Note: the PDK is modified. The flow below ran on IHP SG13G2 with a modified .lib file, in which the cells' delays, pin capacitances and power were randomly rescaled. The results are therefore not those of the original IHP SG13G2. The other PDK files (.lef, .gds, wire RC) are unchanged.

===== src/rtl/frame_former_par.sv =====
// frame_former_par
//   Reads DATA_W-bit payload words from an input FIFO and writes framed
//   words to an output FIFO. A frame is PREAMBLE_WORDS preamble words, an
//   optional sequence header word, then PAYLOAD_WORDS payload words.
//   Throughput is one word per cycle. A frame starts only when ENABLE is
//   high in IDLE. FRAME_CNT counts completed frames.
//
//   Optional build macro: FRAME_FORMER_SEQ_HEADER_EN
//     Inserts one header word, the low DATA_W bits of FRAME_CNT (zero
//     extended), between the preamble and the payload.
//
// Ports
//   CLK            in   clock, rising edge
//   RESET          in   asynchronous reset, active low
//   ENABLE         in   permits a new frame to start (sampled in IDLE)
//   FIFO_IN_DATA   in   input FIFO read data, valid the cycle after FIFO_IN_RE
//   FIFO_IN_RE     out  input FIFO read enable
//   FIFO_IN_EMPTY  in   input FIFO empty flag
//   FIFO_OUT_DATA  out  output word
//   FIFO_OUT_WE    out  output FIFO write enable
//   FIFO_OUT_SOF   out  first preamble word marker
//   FIFO_OUT_EOF   out  last payload word marker
//   FIFO_OUT_FULL  in   output FIFO full flag
//   FRAME_CNT      out  completed frame count, wraps
//   BUSY           out  high in any state other than IDLE
module frame_former_par #(
    parameter int                               DATA_W         = 8,
    parameter int                               PREAMBLE_WORDS = 4,
    parameter logic [PREAMBLE_WORDS*DATA_W-1:0] PREAMBLE_VAL   = 32'h0123_4257,
    parameter int                               PAYLOAD_WORDS  = 6,
    parameter int                               CNT_W          = 16
) (
    input  logic              CLK,
    input  logic              RESET,
    input  logic              ENABLE,
    input  logic [DATA_W-1:0] FIFO_IN_DATA,
    output logic              FIFO_IN_RE,
    input  logic              FIFO_IN_EMPTY,
    output logic [DATA_W-1:0] FIFO_OUT_DATA,
    output logic              FIFO_OUT_WE,
    output logic              FIFO_OUT_SOF,
    output logic              FIFO_OUT_EOF,
    input  logic              FIFO_OUT_FULL,
    output logic [CNT_W-1:0]  FRAME_CNT,
    output logic              BUSY
);

    localparam int PCW = $clog2(PREAMBLE_WORDS + 1);
    localparam int RCW = $clog2(PAYLOAD_WORDS + 1);

    localparam logic [PCW-1:0] PRE_LAST = PCW'(PREAMBLE_WORDS - 1);
    localparam logic [RCW-1:0] PAY_N    = RCW'(PAYLOAD_WORDS);
    localparam logic [RCW-1:0] PAY_LAST = RCW'(PAYLOAD_WORDS - 1);

`ifdef FRAME_FORMER_SEQ_HEADER_EN
    typedef enum logic [1:0] {
        ST_IDLE     = 2'd0,
        ST_PREAMBLE = 2'd1,
        ST_PAYLOAD  = 2'd2,
        ST_HEADER   = 2'd3
    } state_t;
`else
    typedef enum logic [1:0] {
        ST_IDLE     = 2'd0,
        ST_PREAMBLE = 2'd1,
        ST_PAYLOAD  = 2'd2
    } state_t;
`endif

    state_t            state;
    state_t            state_nxt;
    logic [PCW-1:0]    pre_cnt;
    logic [RCW-1:0]    req_cnt;
    logic [RCW-1:0]    wr_cnt;
    logic [DATA_W-1:0] hold_reg;
    logic              hold_valid;
    logic              rd_pend;
    logic [CNT_W-1:0]  frame_cnt;

    logic [DATA_W-1:0] pre_word;
    logic [DATA_W-1:0] hold_word;
    logic              re;
    logic              we;
    logic [DATA_W-1:0] wdata;
    logic              sof;
    logic              eof;
    logic              drain;

    assign pre_word = PREAMBLE_VAL[int'(pre_cnt)*DATA_W +: DATA_W];

    // A word read last cycle is still on the FIFO read port; it becomes the
    // held word right away so a read can be written on the very next cycle.
    // It is copied into hold_reg in case FULL keeps it waiting.
    assign hold_word = rd_pend ? FIFO_IN_DATA : hold_reg;

`ifdef FRAME_FORMER_SEQ_HEADER_EN
    logic [DATA_W-1:0] hdr_word;
    generate
        if (CNT_W >= DATA_W) begin : g_hdr_trunc
            assign hdr_word = frame_cnt[DATA_W-1:0];
        end else begin : g_hdr_zext
            assign hdr_word = {{(DATA_W-CNT_W){1'b0}}, frame_cnt};
        end
    endgenerate
`endif

    always_comb begin
        state_nxt = state;
        re        = 1'b0;
        we        = 1'b0;
        wdata     = '0;
        sof       = 1'b0;
        eof       = 1'b0;
        drain     = 1'b0;
        case (state)
            ST_IDLE: begin
                if (ENABLE) begin
                    state_nxt = ST_PREAMBLE;
                end
            end
            ST_PREAMBLE: begin
                if (!FIFO_OUT_FULL) begin
                    we    = 1'b1;
                    wdata = pre_word;
                    sof   = (pre_cnt == '0);
                    if (pre_cnt == PRE_LAST) begin
`ifdef FRAME_FORMER_SEQ_HEADER_EN
                        state_nxt = ST_HEADER;
`else
                        state_nxt = ST_PAYLOAD;
`endif
                    end
                end
            end
`ifdef FRAME_FORMER_SEQ_HEADER_EN
            ST_HEADER: begin
                if (!FIFO_OUT_FULL) begin
                    we        = 1'b1;
                    wdata     = hdr_word;
                    state_nxt = ST_PAYLOAD;
                end
            end
`endif
            ST_PAYLOAD: begin
                // A read is only issued if its word can land: either the
                // hold slot is free or it is being drained this cycle.
                re = !FIFO_IN_EMPTY && (req_cnt < PAY_N) &&
                     (!hold_valid || !FIFO_OUT_FULL);
                if (hold_valid && !FIFO_OUT_FULL) begin
                    we    = 1'b1;
                    drain = 1'b1;
                    wdata = hold_word;
                    if (wr_cnt == PAY_LAST) begin
                        eof       = 1'b1;
                        state_nxt = ST_IDLE;
                    end
                end
            end
            default: begin
                state_nxt = ST_IDLE;
            end
        endcase
    end

    always_ff @(posedge CLK or negedge RESET) begin
        if (!RESET) begin
            state      <= ST_IDLE;
            pre_cnt    <= '0;
            req_cnt    <= '0;
            wr_cnt     <= '0;
            hold_reg   <= '0;
            hold_valid <= 1'b0;
            rd_pend    <= 1'b0;
            frame_cnt  <= '0;
        end else begin
            state   <= state_nxt;
            rd_pend <= re;

            if (rd_pend) begin
                hold_reg <= FIFO_IN_DATA;
            end

            if (re) begin
                hold_valid <= 1'b1;
            end else if (drain) begin
                hold_valid <= 1'b0;
            end

            if (state == ST_PREAMBLE) begin
                if (!FIFO_OUT_FULL) begin
                    pre_cnt <= (pre_cnt == PRE_LAST) ? '0 : pre_cnt + 1'b1;
                end
            end else begin
                pre_cnt <= '0;
            end

            if (eof) begin
                req_cnt   <= '0;
                wr_cnt    <= '0;
                frame_cnt <= frame_cnt + 1'b1;
            end else begin
                if (re) begin
                    req_cnt <= req_cnt + 1'b1;
                end
                if (drain) begin
                    wr_cnt <= wr_cnt + 1'b1;
                end
            end
        end
    end

    assign FIFO_IN_RE    = re;
    assign FIFO_OUT_WE   = we;
    assign FIFO_OUT_DATA = wdata;
    assign FIFO_OUT_SOF  = sof;
    assign FIFO_OUT_EOF  = eof;
    assign FRAME_CNT     = frame_cnt;
    assign BUSY          = (state != ST_IDLE);

endmodule


===== config.mk =====
export PLATFORM = ihp-sg13g2
export DESIGN_NAME = frame_former_par
export DESIGN_NICKNAME = d
export VERILOG_FILES = /design/src/rtl/frame_former_par.sv
export SDC_FILE = /design/constraint.sdc
export NUM_CORES = 1
export LEC_CHECK = 0
export ABC_AREA = 1
export BUFFER_PORTS_ARGS = -buffer_cell sg13g2_buf_2
export CAP_MARGIN = 20
export CORE_UTILIZATION = 55
export DETAILED_ROUTE_END_ITERATION = 7
export LIB_FILES = /design/modified/sg13g2_stdcell_typ_1p20V_25C.lib
export PLACE_DENSITY = 0.87
export REMOVE_ABC_BUFFERS = 1
export SLEW_MARGIN = 10
export SYNTH_ARGS = -nofsm -noshare
export SYNTH_HDL_FRONTEND = slang
export SYNTH_SLANG_ARGS = --single-unit

===== constraint.sdc =====
create_clock -name CLK -period 2.5 [get_ports CLK]
set_input_delay 0 -clock CLK [delete_from_list [all_inputs] [get_ports CLK]]
set_output_delay 0 -clock CLK [all_outputs]
set_load 0.01 [all_outputs]

===== ihp-sg13g2_excerpts/config.mk =====
# Excerpt of ihp-sg13g2/config.mk
# A value set with ?= is a default, which the design's own settings replace.
export DONT_USE_CELLS += \
sg13g2_lgcp_1 \
sg13g2_sighold \
sg13g2_slgcp_1 \
sg13g2_dfrbp_2
export IO_PLACER_V ?= Metal2
export IO_PLACER_H ?= Metal3
export CORE_MARGIN ?= 17.5
export PLACE_DENSITY ?= 0.65
export MIN_ROUTING_LAYER    ?= Metal2
export MAX_ROUTING_LAYER    ?= Metal5

===== ihp-sg13g2_excerpts/tech.lef =====
# Excerpt of ihp-sg13g2/lef/sg13g2_tech.lef
LAYER Metal2
  TYPE ROUTING ;
  DIRECTION VERTICAL ;
  PITCH 0.48 ;
  WIDTH 0.20 ;
END Metal2
LAYER Metal3
  TYPE ROUTING ;
  DIRECTION HORIZONTAL ;
  PITCH 0.42 ;
  WIDTH 0.20 ;
END Metal3
LAYER Metal4
  TYPE ROUTING ;
  DIRECTION VERTICAL ;
  PITCH 0.48 ;
  WIDTH 0.20 ;
END Metal4
LAYER Metal5
  TYPE ROUTING ;
  DIRECTION HORIZONTAL ;
  PITCH 0.42 ;
  WIDTH 0.20 ;
END Metal5
# Excerpt of ihp-sg13g2/lef/sg13g2_stdcell.lef
SITE CoreSite
  CLASS CORE ;
  SIZE 0.48 BY 3.78 ;
END CoreSite

===== ihp-sg13g2_excerpts/setRC.tcl =====
# Excerpt of ihp-sg13g2/setRC.tcl
# kohm/um and pF/um, for estimates until the routed wires are extracted.
set_layer_rc -layer Metal2 -resistance 2.53519E-03 -capacitance 1.69121E-04
set_layer_rc -layer Metal3 -resistance 1.54329E-03 -capacitance 1.82832E-04
set_layer_rc -layer Metal4 -resistance 6.31424E-04 -capacitance 1.66454E-04
set_layer_rc -layer Metal5 -resistance 6.84051E-04 -capacitance 8.57431E-05
set_wire_rc -signal -resistance 2.07259E-03 -capacitance 1.73072E-04
set_wire_rc -clock -resistance 2.48603E-03 -capacitance 1.44812E-04

===== ihp-sg13g2_excerpts/modified/cells.lib =====
/* modified .lib: these are not the original PDK's values */
/* An excerpt, not the whole library; the values are the modified ones that the flow read. It holds,
   for a selection of cell families, the type with the most total area after synthesis of run 1.
   Some cells of the worst setup path after synthesis of run 1 are included. Some of that path's
   arcs have their delay table, with only the index points near the path's slews and loads. Where
   several tables fit an arc's edges, the slowest sets its delay; tables that set no delay on this
   path are left out. Further tables are examples, with their first few index points only. Other
   cells, attributes and tables are omitted. */
/* /design/modified/sg13g2_stdcell_typ_1p20V_25C.lib (modified) */
library (sg13g2_stdcell_typ_1p20V_25C) {
  delay_model : table_lookup;
  capacitive_load_unit (1,pf);
  leakage_power_unit : "1pW";
  time_unit : "1ns";
  voltage_unit : "1V";
  nom_voltage : 1.2;
  power_lut_template (POWER_7x7ds1) {
    variable_1 : input_transition_time;
    variable_2 : total_output_net_capacitance;
  }
  lu_table_template (TIMING_DELAY_7x7ds1) {
    variable_1 : input_net_transition;
    variable_2 : total_output_net_capacitance;
  }
  power_lut_template (passive_POWER_7x1ds1) {
    variable_1 : input_transition_time;
  }
  cell (sg13g2_a21oi_1) {
    area : 9.072;
    cell_leakage_power : 67.5414;
    pin (Y) {
      direction : "output";
      function : "!((A1*A2)+B1)";
      max_capacitance : 0.3;
      timing () {
        related_pin : "A1";
        timing_sense : negative_unate;
        timing_type : combinational;
        cell_rise (TIMING_DELAY_7x7ds1) {
          index_1 ("0.0186, 0.0966");
          index_2 ("0.001, 0.0234, 0.039");
          values ( \
            "0.055354, 0.21087, 0.317108", \
            "0.0857244, 0.249171, 0.35591" \
          );
        }
      }
    }
    pin (A1) {
      direction : "input";
      capacitance : 0.00274267;
      rise_capacitance : 0.00271719;
      fall_capacitance : 0.00276815;
    }
    pin (A2) {
      direction : "input";
      capacitance : 0.00277504;
      rise_capacitance : 0.0028172;
      fall_capacitance : 0.00273288;
    }
    pin (B1) {
      direction : "input";
      capacitance : 0.00261924;
      rise_capacitance : 0.00268341;
      fall_capacitance : 0.00255509;
    }
  }
  cell (sg13g2_buf_1) {
    area : 7.2576;
    cell_leakage_power : 67.2934;
    pin (X) {
      direction : "output";
      function : "A";
      max_capacitance : 0.3;
      timing () {
        related_pin : "A";
        timing_sense : positive_unate;
        timing_type : combinational;
        cell_rise (TIMING_DELAY_7x7ds1) {
          index_1 ("0.0186, 0.0966");
          index_2 ("0.001, 0.0234, 0.039");
          values ( \
            "0.0447308, 0.103784, 0.143002", \
            "0.0746769, 0.134305, 0.173588" \
          );
        }
      }
    }
    pin (A) {
      direction : "input";
      capacitance : 0.00262553;
      rise_capacitance : 0.00265957;
      fall_capacitance : 0.0025915;
    }
  }
  cell (sg13g2_dfrbpq_1) {
    area : 48.9888;
    cell_leakage_power : 387.992;
    pin (Q) {
      direction : "output";
      function : "IQ";
      max_capacitance : 0.3;
      timing () {
        related_pin : "CLK";
        timing_sense : non_unate;
        timing_type : rising_edge;
        cell_rise (TIMING_DELAY_7x7ds1) {
          index_1 ("0.0186, 0.0966");
          index_2 ("0.001, 0.0234");
          values ( \
            "0.167254, 0.237065", \
            "0.207455, 0.277881" \
          );
        }
      }
    }
    pin (CLK) {
      direction : "input";
      capacitance : 0.00279738;
      rise_capacitance : 0.00299904;
      fall_capacitance : 0.0025621;
      internal_power () {
        rise_power (passive_POWER_7x1ds1) {
          index_1 ("0.0186, 0.0966");
          values ( \
            "0.00938978, 0.00906142" \
          );
        }
      }
    }
    pin (D) {
      direction : "input";
      capacitance : 0.00143382;
      rise_capacitance : 0.00142363;
      fall_capacitance : 0.00144402;
    }
    pin (RESET_B) {
      direction : "input";
      capacitance : 0.00513753;
      rise_capacitance : 0.00514756;
      fall_capacitance : 0.00512916;
    }
    ff (IQ,IQN) {
      clear : "RESET_B'";
      clocked_on : "CLK";
      next_state : "D";
    }
  }
  cell (sg13g2_inv_1) {
    area : 5.4432;
    cell_leakage_power : 37.8019;
    pin (Y) {
      direction : "output";
      function : "!(A)";
      max_capacitance : 0.3;
    }
    pin (A) {
      direction : "input";
      capacitance : 0.00283878;
      rise_capacitance : 0.00289001;
      fall_capacitance : 0.00278755;
    }
  }
  cell (sg13g2_inv_4) {
    area : 10.8864;
    pin (Y) {
      direction : "output";
      function : "!(A)";
      max_capacitance : 1.2;
      timing () {
        related_pin : "A";
        timing_sense : negative_unate;
        timing_type : combinational;
        cell_fall (TIMING_DELAY_7x7ds1) {
          index_1 ("0.0186, 0.0966");
          index_2 ("0.001, 0.0936, 0.156");
          values ( \
            "0.0252101, 0.111777, 0.165762", \
            "0.0495695, 0.182399, 0.241127" \
          );
        }
      }
    }
    pin (A) {
      direction : "input";
      capacitance : 0.0111089;
      rise_capacitance : 0.0113081;
      fall_capacitance : 0.0109096;
    }
  }
  cell (sg13g2_mux2_1) {
    area : 18.144;
    cell_leakage_power : 206.925;
    pin (X) {
      direction : "output";
      function : "(!S*A0)+(S*A1)";
      max_capacitance : 0.3;
      timing () {
        related_pin : "A0";
        timing_sense : positive_unate;
        timing_type : combinational;
        cell_rise (TIMING_DELAY_7x7ds1) {
          index_1 ("0.0186, 0.0966");
          index_2 ("0.001, 0.0234");
          values ( \
            "0.100314, 0.189982", \
            "0.145406, 0.235497" \
          );
        }
      }
    }
    pin (A0) {
      direction : "input";
      capacitance : 0.00219663;
      rise_capacitance : 0.00223018;
      fall_capacitance : 0.00216308;
    }
    pin (A1) {
      direction : "input";
      capacitance : 0.00227884;
      rise_capacitance : 0.00231225;
      fall_capacitance : 0.00224543;
    }
    pin (S) {
      direction : "input";
      capacitance : 0.00398974;
      rise_capacitance : 0.00402631;
      fall_capacitance : 0.00395318;
    }
  }
  cell (sg13g2_nand2_1) {
    area : 7.2576;
    cell_leakage_power : 48.7474;
    pin (Y) {
      direction : "output";
      function : "!(A*B)";
      max_capacitance : 0.3;
      internal_power () {
        related_pin : "B";
        rise_power (POWER_7x7ds1) {
          index_1 ("0.0186, 0.0966, 0.174");
          index_2 ("0.001, 0.0234");
          values ( \
            "0.00120843, 0.00129983", \
            "0.00111393, 0.0012155", \
            "0.001186, 0.0011773" \
          );
        }
      }
    }
    pin (A) {
      direction : "input";
      capacitance : 0.00317452;
      rise_capacitance : 0.0032204;
      fall_capacitance : 0.00312864;
    }
    pin (B) {
      direction : "input";
      capacitance : 0.00327593;
      rise_capacitance : 0.00340563;
      fall_capacitance : 0.00314622;
    }
  }
  cell (sg13g2_nand2_2) {
    area : 10.8864;
    pin (Y) {
      direction : "output";
      function : "!(A*B)";
      max_capacitance : 0.6;
      timing () {
        related_pin : "A";
        timing_sense : negative_unate;
        timing_type : combinational;
        cell_fall (TIMING_DELAY_7x7ds1) {
          index_1 ("0.0186, 0.0966");
          index_2 ("0.001, 0.0468, 0.078");
          values ( \
            "0.0272038, 0.125917, 0.191085", \
            "0.0476909, 0.166487, 0.232447" \
          );
        }
      }
    }
    pin (A) {
      direction : "input";
      capacitance : 0.00615078;
      rise_capacitance : 0.00625264;
      fall_capacitance : 0.00604893;
    }
    pin (B) {
      direction : "input";
      capacitance : 0.00628444;
      rise_capacitance : 0.00654754;
      fall_capacitance : 0.00602135;
    }
  }
  cell (sg13g2_nor2_1) {
    area : 7.2576;
    cell_leakage_power : 45.6079;
    pin (Y) {
      direction : "output";
      function : "!(A+B)";
      max_capacitance : 0.3;
    }
    pin (A) {
      direction : "input";
      capacitance : 0.00316231;
      rise_capacitance : 0.00313267;
      fall_capacitance : 0.00319195;
    }
    pin (B) {
      direction : "input";
      capacitance : 0.00303582;
      rise_capacitance : 0.00311248;
      fall_capacitance : 0.00295915;
    }
  }
  cell (sg13g2_nor2_2) {
    area : 10.8864;
    pin (Y) {
      direction : "output";
      function : "!(A+B)";
      max_capacitance : 0.3;
      timing () {
        related_pin : "B";
        timing_sense : negative_unate;
        timing_type : combinational;
        cell_rise (TIMING_DELAY_7x7ds1) {
          index_1 ("0.0186, 0.0966, 0.174");
          index_2 ("0.001, 0.0234, 0.039");
          values ( \
            "0.0335458, 0.107263, 0.156573", \
            "0.0557117, 0.143901, 0.194319", \
            "0.0671177, 0.174542, 0.229419" \
          );
        }
      }
    }
    pin (A) {
      direction : "input";
      capacitance : 0.00603545;
      rise_capacitance : 0.0059879;
      fall_capacitance : 0.006083;
    }
    pin (B) {
      direction : "input";
      capacitance : 0.00582849;
      rise_capacitance : 0.00598116;
      fall_capacitance : 0.00567581;
    }
  }
  cell (sg13g2_nor2b_2) {
    area : 12.7008;
    pin (Y) {
      direction : "output";
      function : "!(A+!B_N)";
      max_capacitance : 0.6;
      timing () {
        related_pin : "A";
        timing_sense : negative_unate;
        timing_type : combinational;
        cell_rise (TIMING_DELAY_7x7ds1) {
          index_1 ("0.0186, 0.0966, 0.174");
          index_2 ("0.001, 0.0468");
          values ( \
            "0.0331797, 0.180271", \
            "0.0554097, 0.218422", \
            "0.0666395, 0.254688" \
          );
        }
      }
    }
    pin (A) {
      direction : "input";
      capacitance : 0.00589852;
      rise_capacitance : 0.0060611;
      fall_capacitance : 0.00573594;
    }
    pin (B_N) {
      direction : "input";
      capacitance : 0.00278769;
      rise_capacitance : 0.00283402;
      fall_capacitance : 0.00274136;
    }
  }
  cell (sg13g2_o21ai_1) {
    area : 9.072;
    cell_leakage_power : 101.312;
    pin (Y) {
      direction : "output";
      function : "!((A1+A2)*B1)";
      max_capacitance : 0.3;
      timing () {
        related_pin : "A1";
        timing_sense : negative_unate;
        timing_type : combinational;
        cell_rise (TIMING_DELAY_7x7ds1) {
          index_1 ("0.0186, 0.0966");
          index_2 ("0.001, 0.0234");
          values ( \
            "0.0688467, 0.230336", \
            "0.0982087, 0.263713" \
          );
        }
      }
    }
    pin (A1) {
      direction : "input";
      capacitance : 0.00380985;
      rise_capacitance : 0.00391452;
      fall_capacitance : 0.00370518;
    }
    pin (A2) {
      direction : "input";
      capacitance : 0.00377488;
      rise_capacitance : 0.00398612;
      fall_capacitance : 0.00356364;
    }
    pin (B1) {
      direction : "input";
      capacitance : 0.00362688;
      rise_capacitance : 0.00372857;
      fall_capacitance : 0.00352519;
    }
  }
  cell (sg13g2_or3_1) {
    area : 12.7008;
    cell_leakage_power : 63.4;
    pin (X) {
      direction : "output";
      function : "(A+B+C)";
      max_capacitance : 0.3;
      timing () {
        related_pin : "A";
        timing_sense : positive_unate;
        timing_type : combinational;
        cell_rise (TIMING_DELAY_7x7ds1) {
          index_1 ("0.0186, 0.0966");
          index_2 ("0.001, 0.0234");
          values ( \
            "0.060683, 0.124265", \
            "0.0991155, 0.163068" \
          );
        }
      }
    }
    pin (A) {
      direction : "input";
      capacitance : 0.00210133;
      rise_capacitance : 0.0021099;
      fall_capacitance : 0.00209276;
    }
    pin (B) {
      direction : "input";
      capacitance : 0.00204738;
      rise_capacitance : 0.00207715;
      fall_capacitance : 0.00201761;
    }
    pin (C) {
      direction : "input";
      capacitance : 0.00194649;
      rise_capacitance : 0.00202451;
      fall_capacitance : 0.00186849;
    }
  }
  cell (sg13g2_xnor2_1) {
    area : 14.5152;
    cell_leakage_power : 116.86;
    pin (Y) {
      direction : "output";
      function : "!(A^B)";
      max_capacitance : 0.3;
      timing () {
        related_pin : "B";
        timing_sense : positive_unate;
        timing_type : combinational;
        when : "A";
        cell_fall (TIMING_DELAY_7x7ds1) {
          index_1 ("0.0186, 0.0966");
          index_2 ("0.001, 0.0234");
          values ( \
            "0.0661847, 0.150135", \
            "0.0956414, 0.181811" \
          );
        }
      }
      internal_power () {
        related_pin : "B";
        rise_power (POWER_7x7ds1) {
          index_1 ("0.0186, 0.0966");
          index_2 ("0.001, 0.0234");
          values ( \
            "0.00763647, 0.00760474", \
            "0.00731277, 0.00746412" \
          );
        }
      }
    }
    pin (A) {
      direction : "input";
      capacitance : 0.00466609;
      rise_capacitance : 0.00469363;
      fall_capacitance : 0.00463854;
    }
    pin (B) {
      direction : "input";
      capacitance : 0.0042233;
      rise_capacitance : 0.00424098;
      fall_capacitance : 0.00420562;
    }
  }
}

Results with the modified .lib:
# Cells and area after synthesis of run 1, for the excerpt's cell types
# synth_cell_usage
cell	n	total_area_um2
dfrbpq_1	37	1812.6
xnor2_1	10	145.2
nand2_1	19	137.9
nor2_1	16	116.1
inv_1	20	108.9
mux2_1	6	108.9
o21ai_1	9	81.6
a21oi_1	6	54.4
nor2b_2	3	38.1
nand2_2	2	21.8
nor2_2	2	21.8
or3_1	1	12.7
inv_4	1	10.9
buf_1	1	7.3
other types (8)	34	353.8
all cells	167	3031.9

# Worst setup path after synthesis of run 1, arc by arc
# OpenSTA, ideal clock, no wires.
# synth_path_start
kind	reg-to-reg
launch_clock_arrival_ns	0.0000
# synth_path_arcs
cell	pins	edges	in_slew_ns	fanout	output_load_pF	cell_delay_ns	out_arrival_ns
dfrbpq_1	CLK to Q	rise to rise	0.0000	2	0.0144	0.1995	0.1995
inv_4	A to Y	rise to fall	0.0736	2	0.0088	0.0524	0.2519
nor2_2	B to Y	fall to rise	0.0345	4	0.0163	0.0904	0.3423
nand2_2	B to Y	rise to fall	0.0931	9	0.0306	0.1263	0.4686
nor2_2	B to Y	fall to rise	0.1029	7	0.0290	0.1644	0.6330
nand3_1	A to Y	rise to fall	0.1539	3	0.0123	0.1595	0.7926
nor2b_2	A to Y	fall to rise	0.1380	2	0.0106	0.0983	0.8909
nand2_2	A to Y	rise to fall	0.0865	2	0.0099	0.0677	0.9586
nor2b_2	A to Y	fall to rise	0.0521	3	0.0102	0.0738	1.0324
nand3_1	A to Y	rise to fall	0.0706	2	0.0065	0.0945	1.1270
xnor2_1	B to Y	fall to fall	0.0856	1	0.0014	0.0932	1.2202
# synth_path_end
arrival_time_ns	1.2202
required_time_ns	2.3690
path_slack_ns	1.1488

Results with the modified .lib:
==> results.json, run 1 <==
{
  "worstReg2RegStart": "FRAME_CNT[0]",
  "drv_cap": 0,
  "yosysUniqueCellTypes": 22,
  "relSlewSlack_pct": 84.49,
  "cts_buffers": 9,
  "largest_reg_flops": 16,
  "cts_resized": 0,
  "clockBufferDepth": 2,
  "port-buffer-count": 41,
  "drtIter0Drc": 66,
  "grt_pass1_wl_um": 7848,
  "grt_start_max_net_pins": 9,
  "ir_drop_uv": 2573,
  "io_pins": 42,
  "critPathSlowestCell": "dfrbpq_1",
  "hold_path_depth": 3,
  "totalWireLength_um": 4883,
  "ant_nets": 0,
  "core_region_area_mm2": 0.005309,
  "path_depth": 8,
  "required_ns": 2.57,
  "worstSetupStartpoint": "FRAME_CNT[0]",
  "antenna_cells": 0,
  "ys_warn_count": 1,
  "wl_metal3_um": 2072,
  "ys_ff_latch": 37,
  "critPathMaxStageDelay_ns": 0.23,
  "leakage_nw": 98.90,
  "maxSlewViolCount": 0,
  "rsz0062_at_grt": "false",
  "final_nets": 240,
  "critPathMostFrequentCell": "nand4_1",
  "worst-path-buf-inv": 0,
  "syn_area_per_cell_um2": 18.15,
  "start_util_pct": 57.11,
  "root_buffer": "buf_4",
  "numClockSinks": 37,
  "crit_family": "simple AND/OR/NAND/NOR gates",
  "wl_metal2_um": 2708,
  "route.vias.total": 1235,
  "finalHoldViolCount": 0,
  "htree_levels": 3,
  "drc": 0,
  "drtPass1Iterations": 4,
  "taps": 0,
  "yosysSeqAreaShare_pct": 59.78,
  "place_congestion": 0.5003,
  "grtUsageTotal_pct": 5.999,
  "rows": 19,
  "worstMarginPinSlew_ns": 0.3889,
  "cts_tree": "done",
  "overflow": 0,
  "period_needed_ns": 1.421,
  "fanout_violations": 0,
  "grt_pass1_vias": 1252,
  "cp_max_fo": 4,
  "antenna_found_initial": 0,
  "syn_to_final_growth_pct": 19.99,
  "holdWs_ns": 0.01713,
  "cellPowerDensity_mw_per_mm2": 347.5,
  "final_layout_size_suffix_gt1_share_pct": 26.75,
  "fin_skew_ns": 0.006279,
  "vias_per_cell": 5.417,
  "crit_arrival_ns": 1.49,
  "dieArea_mm2": 0.01193,
  "synthesis.area_mm2": 0.003032,
  "dpl.hpwl_um": 3901,
  "finish.utilization_pct": 68.52,
  "outcome": "finished clean",
  "setup_viol": 0,
  "synthCells": 167,
  "p_total_w": 0.001264,
  "max_freq_mhz": 703.7,
  "crit_chain": "nand2_1 -> nor3_1 -> nand4_1 -> nor2b_1 -> nand4_1 -> nor2b_1 -> nand4_1 -> xnor2_1",
  "min_from": "FIFO_OUT_FULL",
  "die_w_um": 109.2,
  "reg2reg_depth": 8,
  "worstSkewPairLatency_ns": 0.20,
  "wl_per_cell_um": 21.42,
  "wl_metal4_um": 102,
  "end_kind": "register",
  "die_h_um": 109.2,
  "hp-class": "input port to register",
  "finalCritPeriodShare_pct": 56.84,
  "tns_ns": 0,
  "clkSlewWorstSetupHoldPaths_ns": 0.04,
  "critPathLaunchType": "register",
  "worstSetupPathType": "register to register"
}
[cell type report]
| type | instances | area, µm² |
|---|---|---|
| clock buffer | 12 | 157.9 |
| fill | 247 | 1671 |
| inverter | 21 | 119.8 |
| multi-input combinational | 108 | 1092 |
| sequential | 37 | 1813 |
| timing repair buffer | 50 | 455.4 |
[logic make-up (layout without fill, tap and decap cells)]
| family | count (synthesis) | in the layout | share of synthesized area, % |
|---|---|---|---|
| compound gates | 19 | 19 | 6.224 |
| mux | 6 | 6 | 3.591 |
| simple gates | 69 | 69 | 19.51 |
| buf+inv | 22 | 83 | 4.189 |
| flops | 37 | 37 | 59.78 |
| xor+xnor | 14 | 14 | 6.703 |
[per-stage QoR]
stage | area, µm² | instances | setup slack [ns]
6_report | 3638 | 228 | 1.079
3_5_place_dp | 3447 | 214 | 1.067
3_3_place_gp | 3447 | 214 | 1.094
5_1_grt | 3638 | 228 | 0.8383
4_1_cts | 3622 | 227 | 1.055
2_1_floorplan | 3025 | 166 | 1.149
[per-layer routing]
layer	vias to the layer above	share of wire, %	global-route usage [%]
Metal1	685	-	-
Metal2	539	55	16.06
Metal3	11	42	8.913
Metal4	0	2.1	0
Metal5	-	0	0
[worst paths after layout]
check,to,slack [ns]
min,pre_cnt[1],0.02
min in group asynchronous,FRAME_CNT[11],0.34
min reg2reg,FRAME_CNT[15],0.29
max reg2reg,FRAME_CNT[15],1.08
max in group asynchronous,hold_valid,1.54
max,FRAME_CNT[15],1.08
[cells in the mapped netlist, drive strengths merged]
master / number / share of area (%)
nor2b: 10 / 3.4
xnor2: 10 / 4.8
a221oi: 1 / 0.48
nand2: 21 / 5.3
nand3: 5 / 1.5
nand4: 4 / 1.4
buf: 1 / 0.24
inv: 21 / 3.9
o21ai: 9 / 2.7
mux2: 6 / 3.6
nand2b: 5 / 1.5
xor2: 4 / 1.9
a21o: 3 / 1.3
or3: 1 / 0.42
nor2: 18 / 4.5
dfrbpq: 37 / 60
nor3: 5 / 1.5
a21oi: 6 / 1.8
[cell usage in the layout (no fill, tap or decap)]
cell / netlist / layout
o21ai_1: 9 / 9
nor2b_2: 3 / 3
inv_4: 1 / 1
nor2_2: 2 / 2
a21oi_1: 6 / 6
inv_1: 20 / 20
nand4_1: 4 / 4
or3_1: 1 / 1
nand3_1: 5 / 5
nor3_1: 5 / 5
a221oi_1: 1 / 1
dfrbpq_1: 37 / 37
buf_1: 1 / 7
buf_2: 0 / 44
dlygate4sd3_1: 0 / 2
buf_4: 0 / 9
xnor2_1: 10 / 10
mux2_1: 6 / 6
nand2_1: 19 / 19
a21o_1: 3 / 3
xor2_1: 4 / 4
nand2_2: 2 / 2
nor2_1: 16 / 16
nor2b_1: 7 / 7
nand2b_1: 5 / 5
[tightest hold or removal path, cell delays in order]
cell and delay [ns]:
buf_2 0.08, nand3_1 0.05, o21ai_1 0.05
[what timing repair did]
| item | CTS | global route |
|---|---|---|
| endpoints found under the setup margin | 0 | 0 |
| hold endpoints to repair | 1 | 1 |
| setup buffers | 0 | 0 |
| hold buffers | 1 | 1 |
[where the power goes]
group          internal (W)  switching, W
combinational     0.0000796      0.000111
clock              0.000113      0.000137
sequential         0.000792     0.0000316
(Power assumes the default switching activity.)
==> run 2: changes to the inputs <==
--- a/config.mk
+++ b/config.mk
@@ -8,10 +8,10 @@
 export ABC_AREA = 1
 export BUFFER_PORTS_ARGS = -buffer_cell sg13g2_buf_2
 export CAP_MARGIN = 20
-export CORE_UTILIZATION = 55
+export CORE_UTILIZATION = 48
 export DETAILED_ROUTE_END_ITERATION = 7
 export LIB_FILES = /design/modified/sg13g2_stdcell_typ_1p20V_25C.lib
-export PLACE_DENSITY = 0.87
+export PLACE_DENSITY = 0.81
 export REMOVE_ABC_BUFFERS = 1
 export SLEW_MARGIN = 10
 export SYNTH_ARGS = -nofsm -noshare
==> constraint.sdc (replaced) <==
create_clock -name CLK -period 1.25 [get_ports CLK]
set_input_delay 0 -clock CLK [delete_from_list [all_inputs] [get_ports CLK]]
set_output_delay 0 -clock CLK [all_outputs]
set_load 0.01 [all_outputs]
Results with the modified .lib:
==> results.json, run 2 (same netlist as run 1, synthesis figures left out) <==
{
  "holdWs_ns": 0.02280,
  "worstSkewPairLatency_ns": 0.20,
  "reg2reg_depth": 13,
  "cts_buffers": 9,
  "finalHoldViolCount": 0,
  "dp.cells": 228,
  "overflow": 0,
  "end_kind": "register",
  "tns_ns": 0,
  "grtUsageTotal_pct": 5.485,
  "syn_to_final_growth_pct": 27.83,
  "numClockSinks": 37,
  "pwr-share-comb_pct": 16.0,
  "wl_per_cell_um": 20.55,
  "worst-path-buf-inv": 10,
  "cts_tree": "done",
  "worstReg2RegStart": "FRAME_CNT[1]",
  "dpl.hpwl_um": 3977,
  "required_ns": 1.31,
  "largest_reg_flops": 16,
  "stdcell_count": 254,
  "critPathSlowestCell": "dfrbpq_1",
  "crit_family": "buffers and inverters",
  "reg2reg_slack_ns": 0.02,
  "port-buffer-count": 41,
  "route.vias.total": 1331,
  "io_pins": 42,
  "hp-class": "input port to asynchronous set/reset pin",
  "cellPowerDensity_mw_per_mm2": 656.4,
  "worst_slack_ns": 0.02012,
  "final_common_cell": "buf_2",
  "ir_drop_uv": 4973,
  "worstMarginPinSlew_ns": 0.2016,
  "maxSlewViolCount": 0,
  "ant_nets": 0,
  "crit_chain": "nand2_2 -> buf_1 -> buf_1 -> buf_1 -> buf_1 -> buf_1 -> buf_1 -> buf_1 -> buf_1 -> buf_1 -> buf_1 -> nor3_2 -> xnor2_1",
  "fanout_violations": 0,
  "clockBufferDepth": 2,
  "max_freq_mhz": 813.1,
  "core_region_area_mm2": 0.005988,
  "setup_viol": 0,
  "place_congestion": 0.4869,
  "final_nets": 266,
  "clkSlewWorstSetupHoldPaths_ns": 0.03,
  "antenna_found_initial": 0,
  "die_h_um": 114.5,
  "cp_max_fo": 2,
  "totalWireLength_um": 5219,
  "drtIter0Drc": 48,
  "gr-usage-metal2_pct": 13.11,
  "critPathMostFrequentCell": "buf_1",
  "power_frac_seq_pct": 64.8,
  "relSlewSlack_pct": 91.96,
  "p_switching_w": 0.0005613,
  "rows": 20,
  "outcome": "finished clean",
  "finalCritPeriodShare_pct": 98.39,
  "seq_area_mm2": 0.001818,
  "critPathLaunchType": "register",
  "final_cell_mix": "buf_2, dfrbpq_1, buf_1",
  "htree_levels": 3,
  "rsz0062_at_grt": "true",
  "grt_start_max_net_pins": 9,
  "die_w_um": 114.5,
  "r2r-end": "FRAME_CNT[3]",
  "grt_pass1_vias": 1412,
  "fin_skew_ns": 0.002434,
  "p_total_w": 0.002544,
  "swShare_pct": 22.06,
  "start_util_pct": 50.64,
  "internal-power_w": 0.001983,
  "critPathMaxStageDelay_ns": 0.21,
  "fillers": 301,
  "drtPass1Iterations": 4,
  "final_layout_size_suffix_gt1_share_pct": 31.50,
  "leakage_nw": 120.7,
  "dieArea_mm2": 0.01310,
  "multi_input_area_mm2": 0.001132,
  "drc": 0,
  "vias_per_cell": 5.240,
  "taps": 0,
  "antenna_cells": 0,
  "period_needed_ns": 1.230,
  "busiest_layer": "Metal2",
  "grt.metal3_usage_pct": 9.260,
  "clkPwrFrac_pct": 19.1,
  "grt_pass1_wl_um": 7984,
  "drv_cap": 0,
  "worstSetupPathType": "register to register",
  "worstSetupStartpoint": "FRAME_CNT[1]",
  "metal4_usage_pct": 0,
  "crit_arrival_ns": 1.29,
  "root_buffer": "buf_4",
  "pre_cts_slack_ns": -0.07304
}
-- run 2: cell types whose count changed in the layout (fill, tap and decap cells not counted), sizes merged --
cell	before	now
buf	60	87
dlygate4sd3	2	1
-- run 2: worst max path at each step --
stage	end	depth (start not counted)
after floorplan	FRAME_CNT[10]	10
after global placement	FRAME_CNT[15]	8
after detailed placement	FRAME_CNT[14]	8
after CTS	FRAME_CNT[9]	10
after global routing	FRAME_CNT[9]	10
final	FRAME_CNT[3]	13
-- run 2: power by group through the flow --
stage	registers (W)	logic, W	clock network (W)
5_1_grt	0.00166	0.000460	0.000548
3_3_place_gp	0.00165	0.000381	0
4_1_cts	0.00164	0.000396	0.000504
2_1_floorplan	0.00164	0.000245	0
6_report	0.00165	0.000408	0.000487
3_5_place_dp	0.00166	0.000391	0
-- run 2: layout make-up --
type | instances | share of cell area (%)
Inverter | 21 | 3.418
Sequential cell | 37 | 46.91
Timing Repair Buffer | 76 | 16.39
Multi-Input combinational cell | 108 | 29.21
Clock buffer | 12 | 4.073
-- run 2: repair_timing --
action,CTS,global route
hold buffers,1,0
setup buffers,0,14
pin swaps,0,6
endpoints found under the setup margin,7,17
gates resized for setup,3,16
hold endpoints to repair,1,0
-- run 2: per-layer routing --
metal,wire length [µm],vias to the layer above
Metal1,-,741
Metal2,2758,574
Metal3,2382,16
Metal4,78,0
Metal5,0,-
-- run 2: through the flow --
step	utilization, %	instance area, µm²
floorplan	-	3025
detailed placement	59.27	3549
global route	64.73	3876
global placement	59.27	3549
finish	64.73	3876
CTS	62.39	3736
==> run 3: changes to the inputs <==
--- a/config.mk
+++ b/config.mk
@@ -11,7 +11,7 @@
 export CORE_UTILIZATION = 48
 export DETAILED_ROUTE_END_ITERATION = 7
 export LIB_FILES = /design/modified/sg13g2_stdcell_typ_1p20V_25C.lib
-export PLACE_DENSITY = 0.81
+export PLACE_DENSITY = 0.75
 export REMOVE_ABC_BUFFERS = 1
 export SLEW_MARGIN = 10
 export SYNTH_ARGS = -nofsm -noshare
Results with the modified .lib:
==> results.json, run 3 (same netlist as run 1, synthesis figures left out) <==
{
  "outcome": "finished, violations left",
  "failed_checks": "negative setup slack",
  "ant_nets": 0,
  "crit_chain": "inv_4 -> nor3_2 -> buf_2 -> nand4_1 -> nor2b_1 -> nand4_1 -> nor2b_1 -> buf_2 -> buf_1 -> nand2_2 -> xnor2_1",
  "critPathSlowestCell": "dfrbpq_2",
  "relSlewSlack_pct": 91.83,
  "drtPass1Iterations": 2,
  "core_region_area_mm2": 0.005988,
  "fanout_violations": 0,
  "htree_levels": 3,
  "dp.cells": 229,
  "final_layout_size_suffix_gt1_share_pct": 33.33,
  "fin_skew_ns": 0.002647,
  "worstSetupPathType": "register to register",
  "design_area_mm2": 0.003885,
  "cp_max_fo": 4,
  "dpl.hpwl_um": 4024,
  "worst_slack_ns": -0.003507,
  "leakage_nw": 119.9,
  "syn_to_final_growth_pct": 28.13,
  "port-buffer-count": 41,
  "grt_pass1_vias": 1387,
  "wl_per_cell_um": 20.61,
  "start_util_pct": 50.64,
  "reg2reg_slack_ns": -0.004,
  "setup_viol": 1,
  "die_w_um": 114.5,
  "end_kind": "register",
  "totalWireLength_um": 5193,
  "finalCritPeriodShare_pct": 100.3,
  "dpl_cell_area_mm2": 0.003560,
  "taps": 0,
  "critPathMaxStageDelay_ns": 0.21,
  "overflow": 0,
  "place_congestion": 0.5025,
  "final_nets": 264,
  "grtUsageTotal_pct": 5.798,
  "route.vias.total": 1296,
  "numClockSinks": 37,
  "r2r-end": "FRAME_CNT[12]",
  "reg2reg_depth": 11,
  "grt_pass1_wl_um": 8150,
  "finalHoldViolCount": 0,
  "clockBufferDepth": 2,
  "worstSetupStartpoint": "FRAME_CNT[2]",
  "drc": 0,
  "worstMarginPinSlew_ns": 0.2049,
  "critPathLaunchType": "register",
  "drtIter0Drc": 56,
  "vias_per_cell": 5.143,
  "antenna_found_initial": 0,
  "drv_cap": 0,
  "maxSlewViolCount": 0,
  "crit_arrival_ns": 1.33,
  "stdcell_count": 252,
  "final_cell_mix": "buf_2, dfrbpq_1, buf_1",
  "grt_start_max_net_pins": 9,
  "io_pins": 42,
  "ir_drop_uv": 8158,
  "rows": 20,
  "cts_buffers": 9,
  "dieArea_mm2": 0.01310,
  "hp-class": "input port to asynchronous set/reset pin",
  "final_common_cell": "buf_2",
  "worstReg2RegStart": "FRAME_CNT[2]",
  "cts_tree": "done",
  "period_needed_ns": 1.254,
  "largest_reg_flops": 16,
  "worstSkewPairLatency_ns": 0.20,
  "root_buffer": "buf_4",
  "rsz0062_at_grt": "true",
  "antenna_cells": 0,
  "max_freq_mhz": 797.8,
  "die_h_um": 114.5,
  "required_ns": 1.32,
  "cellPowerDensity_mw_per_mm2": 659.1,
  "clkSlewWorstSetupHoldPaths_ns": 0.04,
  "crit_end": "FRAME_CNT[12]"
}
run 3: cell count changes in the layout (fill, tap and decap cells not counted), moves of 3 or more:
cell,before,now
dfrbpq_2,3,6
inv_2,7,4
inv_4,1,4
buf_1,34,29
dfrbpq_1,34,31
run 3: timing repair:
action	4_1_cts	5_1_grt
endpoints found under the setup margin	9	17
setup buffers	1	8
endpoints found under the hold margin	2	0
resized for setup	5	19
pin swaps	0	6
hold buffers	2	0
run 3: power breakdown:
group          total [W]  internal (W)  switching [W]
sequential       0.00165       0.00159      0.0000632
combinational   0.000417      0.000174       0.000243
clock           0.000492      0.000226       0.000266
total            0.00256       0.00199       0.000572
run 3: layout make-up:
cell class	instances	area, µm²
fill	300	2103
timing repair buffer	74	633.2
inverter	21	143.3
multi-input combinational	108	1127
clock buffer	12	157.9
sequential	37	1823
run 3: worst max-delay path, delay by kind of cell, from the launching register on:
kind                   cells  cell delay (ns)
buffers and inverters      4             0.31
XOR/XNOR                   1             0.09
flip-flops                 1             0.21
AND/OR/NAND/NOR            6             0.51
run 3: through the flow:
| stage | hold WS (ns) | utilization (%) | setup TNS, ns | total power, W | worst slack (ns) |
|---|---|---|---|---|---|
| after floorplan | 0.1038 | - | -0.2736 | 0.001890 | -0.1012 |
| after global placement | 0.2072 | 59.45 | -0.04917 | 0.002034 | -0.02689 |
| after detailed placement | 0.2119 | 59.45 | -0.09185 | 0.002049 | -0.04092 |
| after CTS | 0.01076 | 63.00 | -0.001023 | 0.002552 | -0.001023 |
| after global routing | 0.002516 | 64.88 | -0.6865 | 0.002693 | -0.1459 |
| final | 0.01395 | 64.88 | -0.003507 | 0.002560 | -0.003507 |
run 3: how the worst min path moves through the flow:
| stage | startpoint | endpoint | slack (ns) | cells past startpoint |
|---|---|---|---|---|
| after floorplan | RESET | FRAME_CNT[0] | 0.10 | 0 |
| after global placement | ENABLE | state[0] | 0.21 | 3 |
| after detailed placement | ENABLE | state[0] | 0.21 | 3 |
| after CTS | RESET | FRAME_CNT[14] | 0.01 | 1 |
| after global routing | RESET | FRAME_CNT[14] | 0.003 | 1 |
| final | RESET | FRAME_CNT[14] | 0.01 | 1 |
run 3: layer usage:
metal	GRT usage (%)	wire, µm	up-vias
Metal1	-	-	737
Metal2	15.14	2954	553
Metal3	8.809	2221	6
Metal4	0	17	0
Metal5	0	0	-
